--- config.mk ---
export PLATFORM = asap7
export DESIGN_NAME = pipe_adder
export DESIGN_NICKNAME = d
export VERILOG_FILES = /design/src/rtl/pipe_adder.sv
export SDC_FILE = /design/constraint.sdc
export NUM_CORES = 1
export LEC_CHECK = 0
export BUFFER_PORTS_ARGS = -buffer_cell BUFx4_ASAP7_75t_R
export CORE_UTILIZATION = 45
export CORNER = BC
export CTS_BUF_LIST = BUFx8_ASAP7_75t_R BUFx16f_ASAP7_75t_R
export CTS_CLUSTER_SIZE = 20
export DETAILED_ROUTE_END_ITERATION = 10
export MAX_ROUTING_LAYER = M5
export PLACE_DENSITY_LB_ADDON = 0.12
export SETUP_SLACK_MARGIN = 30.0
export SLEW_MARGIN = 40
export SYNTH_ARGS = -nofsm -noshare
export SYNTH_HDL_FRONTEND = slang
export SYNTH_SLANG_ARGS = --single-unit
export TNS_END_PERCENT = 30
--- constraint.sdc ---
# times in ps, capacitances in fF
create_clock -name clk -period 790 [get_ports clk]
set_clock_uncertainty 5 [all_clocks]
set_input_delay 39.5 -clock clk [delete_from_list [all_inputs] [get_ports clk]]
set_output_delay 39.5 -clock clk [all_outputs]
set_load 0.5 [all_outputs]
--- src/rtl/pipe_adder.sv ---
// Pipelined ripple-carry adder/subtractor. Each stage adds one CHUNK-bit
// slice and registers the carry for the next slice. The last stage register
// drives the result. All stages share one stall signal, so a held output
// freezes the entire pipe.

module pipe_adder_slice #(
    parameter int CHUNK = 8
) (
    input  logic [CHUNK-1:0] a_i,
    input  logic [CHUNK-1:0] b_i,
    input  logic             c_i,
    output logic [CHUNK-1:0] s_o,
    output logic             c_o
);
    assign {c_o, s_o} = {1'b0, a_i} + {1'b0, b_i} + {{CHUNK{1'b0}}, c_i};
endmodule

module pipe_adder #(
    parameter int WIDTH = 32,
    parameter int CHUNK = 8
) (
    input  logic             clk,
    input  logic             rst_n,
    input  logic             in_valid,
    output logic             in_ready,
    input  logic [WIDTH-1:0] a,
    input  logic [WIDTH-1:0] b,
    input  logic             cin,
    input  logic             sub,
    output logic             out_valid,
    input  logic             out_ready,
    output logic [WIDTH-1:0] sum,
    output logic             cout,
    output logic             ovf
);
    localparam int STAGES = WIDTH / CHUNK;

    logic                          advance;
    logic [WIDTH-1:0]              b_eff;
    logic                          c0;

    // per-stage registers
    logic [STAGES-1:0]             vld_q;
    logic [STAGES-1:0]             cy_q;
    logic [STAGES-1:0][WIDTH-1:0]  a_q;
    logic [STAGES-1:0][WIDTH-1:0]  b_q;
    logic [STAGES-1:0][WIDTH-1:0]  res_q;

    // what each stage sees on its input side, and what it will register
    logic [STAGES-1:0]             src_v;
    logic [STAGES-1:0]             src_c;
    logic [STAGES-1:0][WIDTH-1:0]  src_a;
    logic [STAGES-1:0][WIDTH-1:0]  src_b;
    logic [STAGES-1:0][WIDTH-1:0]  src_r;
    logic [STAGES-1:0][CHUNK-1:0]  sl_s;
    logic [STAGES-1:0]             sl_c;
    logic [STAGES-1:0][WIDTH-1:0]  res_d;

    // The pipe moves whenever the output slot is empty or being drained.
    assign advance  = !vld_q[STAGES-1] || out_ready;
    assign in_ready = advance;

    // Subtraction is a + ~b + 1. The carry-in is forced to 1, so cin is ignored.
    assign b_eff = sub ? ~b : b;
    assign c0    = sub | cin;

    for (genvar k = 0; k < STAGES; k++) begin : g_stg
        if (k == 0) begin : g_head
            assign src_v[k] = in_valid;
            assign src_c[k] = c0;
            assign src_a[k] = a;
            assign src_b[k] = b_eff;
            assign src_r[k] = '0;
        end else begin : g_body
            assign src_v[k] = vld_q[k-1];
            assign src_c[k] = cy_q[k-1];
            assign src_a[k] = a_q[k-1];
            assign src_b[k] = b_q[k-1];
            assign src_r[k] = res_q[k-1];
        end

        pipe_adder_slice #(.CHUNK(CHUNK)) u_slice (
            .a_i (src_a[k][k*CHUNK +: CHUNK]),
            .b_i (src_b[k][k*CHUNK +: CHUNK]),
            .c_i (src_c[k]),
            .s_o (sl_s[k]),
            .c_o (sl_c[k])
        );

        // Lower slices pass through unchanged. This stage's slice is spliced in.
        always_comb begin
            res_d[k]                      = src_r[k];
            res_d[k][k*CHUNK +: CHUNK]    = sl_s[k];
        end
    end

    // Shift valid bits every advance. Data loads only behind a real op, so a
    // bubble leaves the previous result on the outputs.
    always_ff @(posedge clk or negedge rst_n) begin
        if (!rst_n) begin
            vld_q <= '0;
            cy_q  <= '0;
            a_q   <= '0;
            b_q   <= '0;
            res_q <= '0;
        end else if (advance) begin
            for (int k = 0; k < STAGES; k++) begin
                vld_q[k] <= src_v[k];
                if (src_v[k]) begin
                    cy_q[k]  <= sl_c[k];
                    a_q[k]   <= src_a[k];
                    b_q[k]   <= src_b[k];
                    res_q[k] <= res_d[k];
                end
            end
        end
    end

    assign out_valid = vld_q[STAGES-1];
    assign sum       = res_q[STAGES-1];
    assign cout      = cy_q[STAGES-1];
    // The full operands ride along, so the MSBs are available for signed overflow.
    assign ovf       = (a_q[STAGES-1][WIDTH-1] == b_q[STAGES-1][WIDTH-1]) &&
                       (res_q[STAGES-1][WIDTH-1] != a_q[STAGES-1][WIDTH-1]);

endmodule

======== Yosys cells after proc, flatten, opt, wreduce, memory -nomap -nowiden ========
Cells that the tools add are included.
word-level totals
  register bits after elaboration ......... 344
  output and inout port bits .............. 36
cells by class
  add/subtract/negate cells ............... 8
  eq/ne operators ......................... 2
  mux-type cells .......................... 1
  bitwise gates (word level) .............. 2
  reduce and logical (&&, ||, !) cells .... 7
operators with widths
  kind                                    number
  8-bit by 8-bit adder with 9-bit output  4
  9-bit by 1-bit adder with 9-bit output  4
  32-bit two-way mux                      1
  32-bit inverter                         1
  2-bit AND reduction                     4
  1-bit equality test                     1
  1-bit logical AND                       1
  1-bit logical NOT                       1
  1-bit logical OR                        1
  1-bit != test                           1
  1-bit bitwise OR                        1

======== Logic depth before layout (Yosys ltp) ========
Gate-level depths: netlist of run 1.
  depth after elaboration ................. 4
  depth in mapped cells ................... 13
  mapped depth without buffers ............ 12

======== By module ========
From an unflattened synthesis of run 1, not the netlist that was laid out.
second synthesis, totals
  cell total of the unflattened synthesis .. 944
  area total of the unflattened synthesis .. 147.273 µm²
modules (own cells, without submodules)
  module            times used  cells an instance  area each (µm²)  sequential area each (µm²)
  pipe_adder        1           760                124.878          70.509
  pipe_adder_slice  4           46                 5.599            0.000

======== Worst setup path before layout of run 1 ========
No wires, ideal clock.
  path kind ............................... in2reg
  start ................................... input port sub
  end ..................................... register cy_q[0]
  arrival time ............................ 329.5 ps
  required time ........................... 770.3 ps
  slack ................................... 440.8 ps
  stages on the path ...................... 13
  path buffers ............................ 4
  cells stage by stage .................... BUFx6f -> BUFx12f -> BUFx2 -> BUFx2 -> XNOR2x2 -> FAx1 -> FAx1 -> NAND2x1 -> MAJx2 -> AO22x1 -> AND3x1 -> AO32x1 -> OA21x2
on the way
  longest elaborated chain between the ends .. 3
  elaborated cells on any way between the ends .. 4
  classes of those cells .................. add/sub (2); mux (1); bitwise (1)
RTL lines
  item                                      line  source
  start, declared                           29    input logic sub,
  32-bit two-way mux                        64    assign b_eff = sub ? ~b : b;
  8-bit by 8-bit adder with 9-bit output    15    assign {c_o, s_o} = {1'b0, a_i} + {1'b0, b_i} + {{CHUNK{1'b0}}, c_i};
  9-bit by 1-bit adder with 9-bit output *  15
  end signal, assigned by index             110   cy_q[k] <= sl_c[k];
  end, declared                             44    logic [STAGES-1:0] cy_q;
Mark *: on every way between the ends. The rest lies on a longest branch, timed or not.
A chain may end at the register's enable or synchronous reset.

======== Worst setup path in the final report of run 1 ========
  start ................................... register cy_q[1]
  end ..................................... register res_q (netlist bit res_d[119])
on the way
  longest elaborated chain between the ends .. 1
RTL lines
  item                                    line  source
  9-bit by 1-bit adder with 9-bit output  15
  end signal, assigned by index           113   res_q[k] <= res_d[k];
  end, declared                           47    logic [STAGES-1:0][WIDTH-1:0] res_q;
No other way between the ends.

==> run metrics, run 1 <==
outcome=finished clean; CTS resizes=0; final setup fails=0; final wirelength=2.24 mm; Lkg Pwr=0.0929 uW; Setup crit start=cy_q[1]$_DFFE_PN0P_; Die W=19.6 um; gpl congestion=0.564; Worst Setup Start Kind=register; CTS tree=done; P per Cell Area=10900 nW/um2; Avg Inst Size Synth=0.161 um2; post-synthesis cell count=860; global-route usage over all layers=0.0969; crit path DAT=329 ps; Synth async-reset ratio=1.00; P_sw=615 uW; Hold Violations, Final=0; Post-Syn Area=139 um2; vias=8073; full die area=382 um2; wire per inst=1.71 um; CTS root buffer=BUFx8; postcts setup bufs=0; Fmax=3440 MHz; worst reg-to-reg path cell count=12; Crit-path slowest cell=DFFASRHQNx1; cell chain of the critical path=INVx1 -> FAx1 -> INVx1 -> FAx1 -> INVx1 -> FAx1 -> MAJx2 -> MAJx2 -> MAJx2 -> MAJx2 -> XNOR2x2 -> OA21x2; hold_sp=a[18]; vias per cell=6.19; pin count of the biggest net entering global routing=107; DRT Pass-1 Iters=3; CP bufs+invs=3; Main synth FF type=DFFASRHQNx1; hold slack final=3.15 ps; port bufs=105; Die H=19.6 um; iteration-0 DRC count of the detailed router=191; Layout Nets=1244; wl on M2=1.06 mm; Setup CP Type=register to register; RR Startpoint=cy_q[1]$_DFFE_PN0P_; Fin Setup TNS=0 ps; WL M3=975 um; ranking of synthesized cells by area=DFFASRHQNx1 51%, OA21x2 6.3%, AOI21x1 6.1%; share of cells above drive strength 1=0.391; most common cell in the synthesized netlist=DFFASRHQNx1; post-synthesis register bit count=186; Worst-path clk slew=13 ps; minimum clock period=291 ps; Core ar.=302 um2; Residual DRC=0; Crit. path cell count=12; Worst Path Required=829 ps; CP endpoint kind=register; Worst-Margin Slew=228 ps; Switching Fraction=0.332; Peak VDD IR=3410 uV; Internal=1240 uW; top post-synthesis cells by count=186 x DFFASRHQNx1, 90 x NAND2x1, 86 x OA21x2, 74 x INVx1, 73 x AOI21x1; reg-to-reg slack, setup=499 ps; final worst-path setup slack=499 ps; clock sinks=186; Clock Latency Late Sink=60 ps; clock share of power=0.196; pre-CTS setup slack=458 ps; RSZ-0062 raised after global routing=false; first-pass GRT wire length=3.72 mm; HP Class=primary input to register; Critical Path Max Stage Delay=46 ps; delay-heaviest family, CP=adder cells; Hold Path Sink=a_q[18]$_DFFE_PN0P_; H-Tree Depth=4; post-synth cell types=34; n_diodes=0; IO Pins=106; Crit path top cell by count=MAJx2; register area share after synthesis=0.509; grt ovf=0; Slew Limit Headroom=0.289; wire length on M4=133 um; num rows=64; Final period util=0.368; synth warn=1; Final ANT Viol Nets=0; Synth area leader=DFFASRHQNx1; post-DP HPWL=1.59 mm; CTS Buffer Depth=2; Critical R2R Capture=res_d[119]$_DFFE_PN0P_; Synth top area share=0.509; Logic pwr share=0.424; total CTS buffers=17; Initial Util=0.459; Worst Path Max Fanout=3; Flop pwr share=0.380; WHS Path Cells=3; Synth-to-Final Area Change=22.3%; vias in the first global route=7487; Max Cap Viol=0; Max Slew Vio Count=0
worst max-delay path by stage:
stage                             end
2_1_floorplan     cy_q[0]$_DFFE_PN0P_
3_3_place_gp      cy_q[0]$_DFFE_PN0P_
5_1_grt        res_d[119]$_DFFE_PN0P_
3_5_place_dp      cy_q[0]$_DFFE_PN0P_
6_report       res_d[119]$_DFFE_PN0P_
4_1_cts         res_d[39]$_DFFE_PN0P_
per-stage QoR:
step | cell area (um2) | cells | util | power (uW)
after floorplan | 147 | 1045 | - | 1350
final | 170 | 1304 | 0.561 | 1850
after detailed placement | 159 | 1236 | 0.525 | 1490
after global routing | 170 | 1304 | 0.561 | 1920
after CTS | 167 | 1289 | 0.553 | 1850
after global placement | 158 | 1232 | 0.521 | 1480
power by group through the flow:
stage	clock, uW	combinational [uW]	sequential [uW]
after global placement	0	765	711
after detailed placement	0	776	713
after global routing	377	826	715
final	362	785	704
after floorplan	0	652	696
after CTS	367	779	705
metal layers:
| layer | track usage | part of all wire |
|---|---|---|
| M2 | 0.197 | 0.47 |
| M3 | 0.132 | 0.44 |
| M5 | 0.0208 | 0.030 |
| M7 | - | 0 |
| M6 | - | 0 |
| M4 | 0.0187 | 0.059 |
layout make-up:
cell class | instances | area, um2
sequential | 186 | 70.5
multi-input combinational | 549 | 61.0
fill | 1628 | 133
timing repair buffer | 147 | 15.9
inverter | 76 | 3.35
clock inverter | 14 | 1.39
clock buffer | 18 | 5.48
tie | 186 | 8.14
tap | 128 | 3.73
state kept, by name, summed over array words and instances (netlist names):
register	flops
cy_q	4
vld_q	4
a_q	49
res_d	48
sum	32
b_q	49
what timing repair did:
action                                 in CTS  in global routing
setup endpoints to repair                   0                  0
endpoints found under the hold margin      21                 44
hold buffers                               21                 10
kinds of logic (layout without fill, tap and decap cells):
| kind of cell | Yosys count | count (layout) | share of synthesized area |
|---|---|---|---|
| AO/OA/AOI/OAI | 221 | 221 | 0.174 |
| flip-flops | 186 | 186 | 0.509 |
| other | 1 | 186 | 0.000316 |
| adder cells (fa/ha/maj) | 41 | 41 | 0.0446 |
| AND/OR/NAND/NOR | 214 | 214 | 0.136 |
| XOR/XNOR | 73 | 73 | 0.0847 |
| buffers and inverters | 124 | 255 | 0.0519 |
placed cells by master (no fill, tap or decap), types with 3 or more instances in the layout:
master,n
BUFx4,105
AO21x1,32
XNOR2x2,31
TIEHIx1,186
OR2x2,7
OA22x2,4
NOR2x1,27
NAND2x1,90
OA211x2,8
BUFx16f,22
INVx3,5
DFFASRHQNx1,186
INVx2,3
INVx1,75
FAx1,11
AOI21x1,73
BUFx12f,3
INVx5,5
OAI21x1,4
OR3x1,5
MAJx2,30
BUFx2,31
XOR2x2,40
AND3x1,11
OA21x2,86
AO221x1,5
AND2x2,70
AOI211x1,3
worst reg2reg max path, stage by stage (launching register included):
cell and delay, ps:
DFFASRHQNx1 46, INVx1 14, FAx1 15, INVx1 13, FAx1 21, INVx1 16
FAx1 22, MAJx2 26, MAJx2 22, MAJx2 21, MAJx2 21, XNOR2x2 21
OA21x2 15
Note: power is estimated with default switching activity, not from simulation.
==> run 2, diff against run 1 <==
==> constraint.sdc (replaced) <==
# times in ps, capacitances in fF
create_clock -name clk -period 240 [get_ports clk]
set_clock_uncertainty 5 [all_clocks]
set_input_delay 12 -clock clk [delete_from_list [all_inputs] [get_ports clk]]
set_output_delay 12 -clock clk [all_outputs]
set_load 0.5 [all_outputs]
==> run metrics, run 2 (synthesized netlist as in run 1, its figures left out) <==
outcome=finished with violations; violated checks=negative setup slack; Worst-path clk slew=12 ps (about the same); WL M3=1.13 mm (+15%); Initial Util=0.459 (unchanged); Layout Nets=1420 (+14%); iteration-0 DRC count of the detailed router=275 (+44%); Max Cap Viol=0 (unchanged); final setup fails=15 (+15); cell chain of the critical path=INVx2 -> FAx1 -> INVx1 -> FAx1 -> INVx1 -> FAx1 -> MAJx2 -> MAJx2 -> MAJx2 -> MAJx2 -> XNOR2x2 -> OA21x2; n_diodes=0 (unchanged); port bufs=105 (unchanged); CTS root buffer=BUFx8; num rows=64 (unchanged); clock sinks=186 (unchanged); Synth-to-Final Area Change=31.1%; Worst Setup Start Kind=register; IO Pins=106 (unchanged); CP bufs+invs=3 (unchanged); Lkg Pwr=0.100 uW (+7.9%); Worst Path Max Fanout=2 (-1); wire length on M4=153 um (+15%); CTS tree=done; CP endpoint kind=register; Post-Layout Cell Count=1480 (+13%); final worst-path setup slack=-38.8 ps (-538 ps); global-route usage over all layers=0.107 (+0.00971); design area=182 um2 (+7.2%); pin count of the biggest net entering global routing=49 (-54%); Max Slew Vio Count=0 (unchanged); vias=8870 (+9.9%); vias in the first global route=8359 (+12%); grt ovf=0 (unchanged); final wirelength=2.43 mm (+8.7%); Crit-path slowest cell=DFFASRHQNx1; hold_sp=b[9]; Critical Path Max Stage Delay=42 ps (-4 ps); Slew Limit Headroom=0.576 (+0.287); Worst-Margin Slew=136 ps (-91.7 ps); Final period util=1.16 (+0.794); first-pass GRT wire length=4.13 mm (+11%); minimum clock period=279 ps (-11.9 ps); RR Startpoint=b_q[8]$_DFFE_PN0P_; vias per cell=5.99 (-3.2%); post-DP HPWL=1.73 mm (+8.5%); Core ar.=302 um2 (unchanged); full die area=382 um2 (unchanged); Die W=19.6 um (unchanged); Placed Instance Area=162 um2 (+2.3%); crit path DAT=317 ps (-12 ps); CTS Buffer Depth=2 (unchanged); Fin Setup TNS=-324 ps (-324 ps); Cells after DPL=1284 (+3.9%); fillers=1584 (-2.7%); Crit path top cell by count=MAJx2; Final ANT Viol Nets=0 (unchanged); wl on M2=1.09 mm (+2.7%); Peak VDD IR=13200 uV (+290%); DRT Pass-1 Iters=3 (unchanged); hold slack final=2.07 ps (-1.09 ps); Worst Path Required=278 ps (-550 ps); commonest cells after routing, fill and taps aside=186 x DFFASRHQNx1, 186 x TIEHIx1, 157 x BUFx2; Setup CP Type=register to register; Residual DRC=0 (unchanged); P per Cell Area=34600 nW/um2 (+220%); Fmax=3590 MHz (+4.3%); gpl congestion=0.567 (+0.43%); delay-heaviest family, CP=adder cells; H-Tree Depth=4 (unchanged); RSZ-0062 raised after global routing=true; Clock Latency Late Sink=62 ps (+2 ps); total CTS buffers=17 (unchanged); Setup crit start=b_q[8]$_DFFE_PN0P_; Hold Violations, Final=0 (unchanged); share of cells above drive strength 1=0.474 (+0.0830); Die H=19.6 um (unchanged); wire per inst=1.64 um (-4.2%); HP Class=primary input to register
[run 2: what timing repair did]
action,in CTS,in global routing
hold buffers,157,0
pin swaps,18,10
cloned,0,0
setup buffers,3,4
hold endpoints to repair,88,0
setup endpoints to repair,20,48
resized for setup,5,4
[run 2: worst min-delay path, cell delays in order]
cell	delay (ps)
BUFx2	10
BUFx4	16
BUFx2	12
XNOR2x2	16
NAND2x1	5
OA21x2	11
[run 2: layout make-up]
type / count / area (um2) / share of cell area
tap: 128 / 3.73 / 0.0205
clock inverter: 14 / 1.57 / 0.00866
multi-input combinational: 549 / 61.0 / 0.336
timing repair buffer: 323 / 27.9 / 0.154
clock buffer: 18 / 5.48 / 0.0302
sequential: 186 / 70.5 / 0.388
inverter: 76 / 3.44 / 0.0189
tie: 186 / 8.14 / 0.0448
[run 2: metrics by stage]
stage	setup slack (ps)	util	power [uW]
3_5_place_dp	-35.0	0.537	5010
6_report	-38.8	0.601	6290
2_1_floorplan	-46.8	-	4440
3_3_place_gp	-32.9	0.537	4980
5_1_grt	-46.2	0.601	6510
4_1_cts	-39.3	0.600	6300
[run 2: layer usage]
metal / global-route usage / share of wire
M7: - / 0
M6: - / 0
M5: 0.0201 / 0.026
M4: 0.0222 / 0.063
M3: 0.151 / 0.46
M2: 0.210 / 0.45
[run 2: path summary, 6_finish.rpt]
kind | end | slack, ps | cells after the start
max | res_d[79]$_DFFE_PN0P_ | -39 | 12
min reg2reg | res_d[66]$_DFFE_PN0P_ | 34 | 1
min in group asynchronous | a_q[13]$_DFFE_PN0P_ | 6 | 5
min | b_q[9]$_DFFE_PN0P_ | 2 | 6
max reg2reg | res_d[79]$_DFFE_PN0P_ | -39 | 12
max in group asynchronous | sum[2]$_DFFE_PN0P_ | 164 | 5
[run 2: power by group]
part           total [uW]  leakage [uW]  internal (uW)  switching (uW)
combinational        2770        0.0711           1630            1150
clock                1190       0.00636            687             504
sequential           2320        0.0228           1900             420
==> run 3, diff against run 2 <==
--- a/config.mk
+++ b/config.mk
@@ -6,11 +6,14 @@
 export NUM_CORES = 1
 export LEC_CHECK = 0
 export BUFFER_PORTS_ARGS = -buffer_cell BUFx4_ASAP7_75t_R
+export CAP_MARGIN = 20
+export CORE_ASPECT_RATIO = 1.5
 export CORE_UTILIZATION = 45
 export CORNER = BC
 export CTS_BUF_LIST = BUFx8_ASAP7_75t_R BUFx16f_ASAP7_75t_R
 export CTS_CLUSTER_SIZE = 20
 export DETAILED_ROUTE_END_ITERATION = 10
+export HOLD_SLACK_MARGIN = 8.0
 export MAX_ROUTING_LAYER = M5
 export PLACE_DENSITY_LB_ADDON = 0.12
 export SETUP_SLACK_MARGIN = 30.0
==> run metrics, run 3 (synthesized netlist as in run 1, its figures left out) <==
outcome=finished with violations; violated checks=negative setup slack; Synth-to-Final Area Change=33.1%; Worst-Margin Slew=129 ps (-6.81 ps); Final ANT Viol Nets=0 (unchanged); Hold Violations, Final=0 (unchanged); post-DP HPWL=1.66 mm (-3.6%); minimum clock period=278 ps (-0.874 ps); Clock Latency Late Sink=60 ps (-2 ps); Worst Path Max Fanout=2 (unchanged); Die H=23.5 um (+20%); Setup CP Type=register to register; full die area=384 um2 (+0.37%); CTS Buffer Depth=2 (unchanged); wire length on M4=127 um (-17%); wire per inst=1.50 um (-8.9%); Worst Setup Start Kind=register; Critical Path Max Stage Delay=42 ps (about the same); iteration-0 DRC count of the detailed router=170 (-38%); worst reg-to-reg path cell count=12 (unchanged); Crit path top cell by count=MAJx2; DRT Pass-1 Iters=3 (unchanged); hold slack final=9.67 ps (+7.60 ps); Worst Path Required=277 ps (about the same); num rows=79 (+23%); crit path DAT=315 ps (-2 ps); CP bufs+invs=3 (unchanged); wl on M2=971 um (-11%); Residual DRC=0 (unchanged); CP endpoint kind=register; first-pass GRT wire length=4.00 mm (-3.1%); n_diodes=0 (unchanged); H-Tree Depth=4 (unchanged); overall power=6230 uW (-0.92%); share of cells above drive strength 1=0.483 (+0.00922); Die W=16.3 um (-16%); port bufs=105 (unchanged); RSZ-0062 raised after global routing=true; CTS root buffer=BUFx8; crit path to=res_d[79]$_DFFE_PN0P_; Slew Limit Headroom=0.597 (+0.0213); Max Cap Viol=0 (unchanged); vias=8714 (-1.8%); P per Cell Area=33800 nW/um2 (-2.4%); final setup fails=13 (-2); reg-to-reg slack, setup=-38 ps (about the same); commonest cells after routing, fill and taps aside=190 x BUFx2, 186 x DFFASRHQNx1, 186 x TIEHIx1; CTS tree=done; Worst-path clk slew=10 ps (-2 ps); Lkg Pwr=0.102 uW (+1.4%); delay-heaviest family, CP=adder cells; Fmax=3600 MHz (+0.31%); vias per cell=5.67 (-5.5%); vias in the first global route=8375 (+0.19%); Layout Nets=1449 (+2.0%); Fin Setup TNS=-279 ps (+44.5 ps); Critical R2R Capture=res_d[79]$_DFFE_PN0P_; Setup crit start=b_q[8]$_DFFE_PN0P_; IO Pins=106 (unchanged); WL M3=1.14 mm (+1.1%); final worst-path setup slack=-37.9 ps (+0.874 ps); final wirelength=2.30 mm (-5.3%); Initial Util=0.456 (-0.00264); Crit. path cell count=12 (unchanged); grt ovf=0 (unchanged); Crit-path slowest cell=DFFASRHQNx1; gpl congestion=0.572 (+0.94%); Core ar.=304 um2 (+0.58%); most common cell after layout, fill and taps aside=BUFx2; HP Class=primary input to asynchronous set/reset pin; total CTS buffers=17 (unchanged); Final period util=1.16 (-0.00364); Max Slew Vio Count=0 (unchanged); pin count of the biggest net entering global routing=41 (-16%); cell chain of the critical path=INVx2 -> FAx1 -> INVx1 -> FAx1 -> INVx1 -> FAx1 -> MAJx2 -> MAJx2 -> MAJx2 -> MAJx2 -> XNOR2x2 -> OA21x2; RR Startpoint=b_q[8]$_DFFE_PN0P_; Peak VDD IR=11100 uV (-16%); global-route usage over all layers=0.103 (-0.00397); clock sinks=186 (unchanged)
==> run 3: metal layers <==
metal  global-route usage  up-vias  part of all wire
M7                      -        -                 0
M6                      -        0                 0
M5                 0.0244        0             0.028
M4                 0.0209       50             0.055
M3                  0.152      278              0.49
M2                  0.191     4815              0.42
M1                      -     3571                 -
==> run 3: worst min-delay path: cells and delay by family <==
kind / cells / cell delay, ps
buf+inv: 5 / 77
==> run 3: worst min-delay path by stage <==
stage	slack, ps	to	cells after the start
final	10	a_q[58]$_DFFE_PN0P_	5
after global routing	9	res_d[38]$_DFFE_PN0P_	5
after CTS	8	b_q[27]$_DFFE_PN0P_	5
after detailed placement	23	sum[22]$_DFFE_PN0P_	1
after global placement	24	sum[21]$_DFFE_PN0P_	1
after floorplan	-10	a_q[10]$_DFFE_PN0P_	0
==> run 3: cell type report <==
cell class,instances,area (um2)
Sequential cell,186,70.5
Timing Repair Buffer,352,30.2
Inverter,76,3.41
Tie cell,186,8.14
Clock inverter,10,0.612
Clock buffer,21,6.01
Fill cell,1592,120
Multi-Input combinational cell,549,61.0
Tap cell,158,4.61
==> run 3: power breakdown <==
part | total (uW) | internal [uW] | switching [uW]
clock | 1180 | 723 | 458
combinational | 2730 | 1610 | 1120
sequential | 2320 | 1910 | 414
total | 6230 | 4240 | 1990
==> run 3: what timing repair did <==
item	CTS	global route
setup buffers	2	1
resized for setup	2	6
hold buffers	191	1
setup endpoints to repair	18	57
pin swaps	18	15
endpoints found under the hold margin	134	4
==> run 3: per-stage QoR <==
step | setup WS [ps] | util | instances | cell area [um2]
after floorplan | -46.8 | - | 1045 | 147
after global placement | -33.7 | 0.537 | 1312 | 163
after detailed placement | -34.7 | 0.537 | 1312 | 163
after CTS | -39.6 | 0.606 | 1536 | 184
after global routing | -47.3 | 0.607 | 1538 | 184
final | -37.9 | 0.607 | 1538 | 184
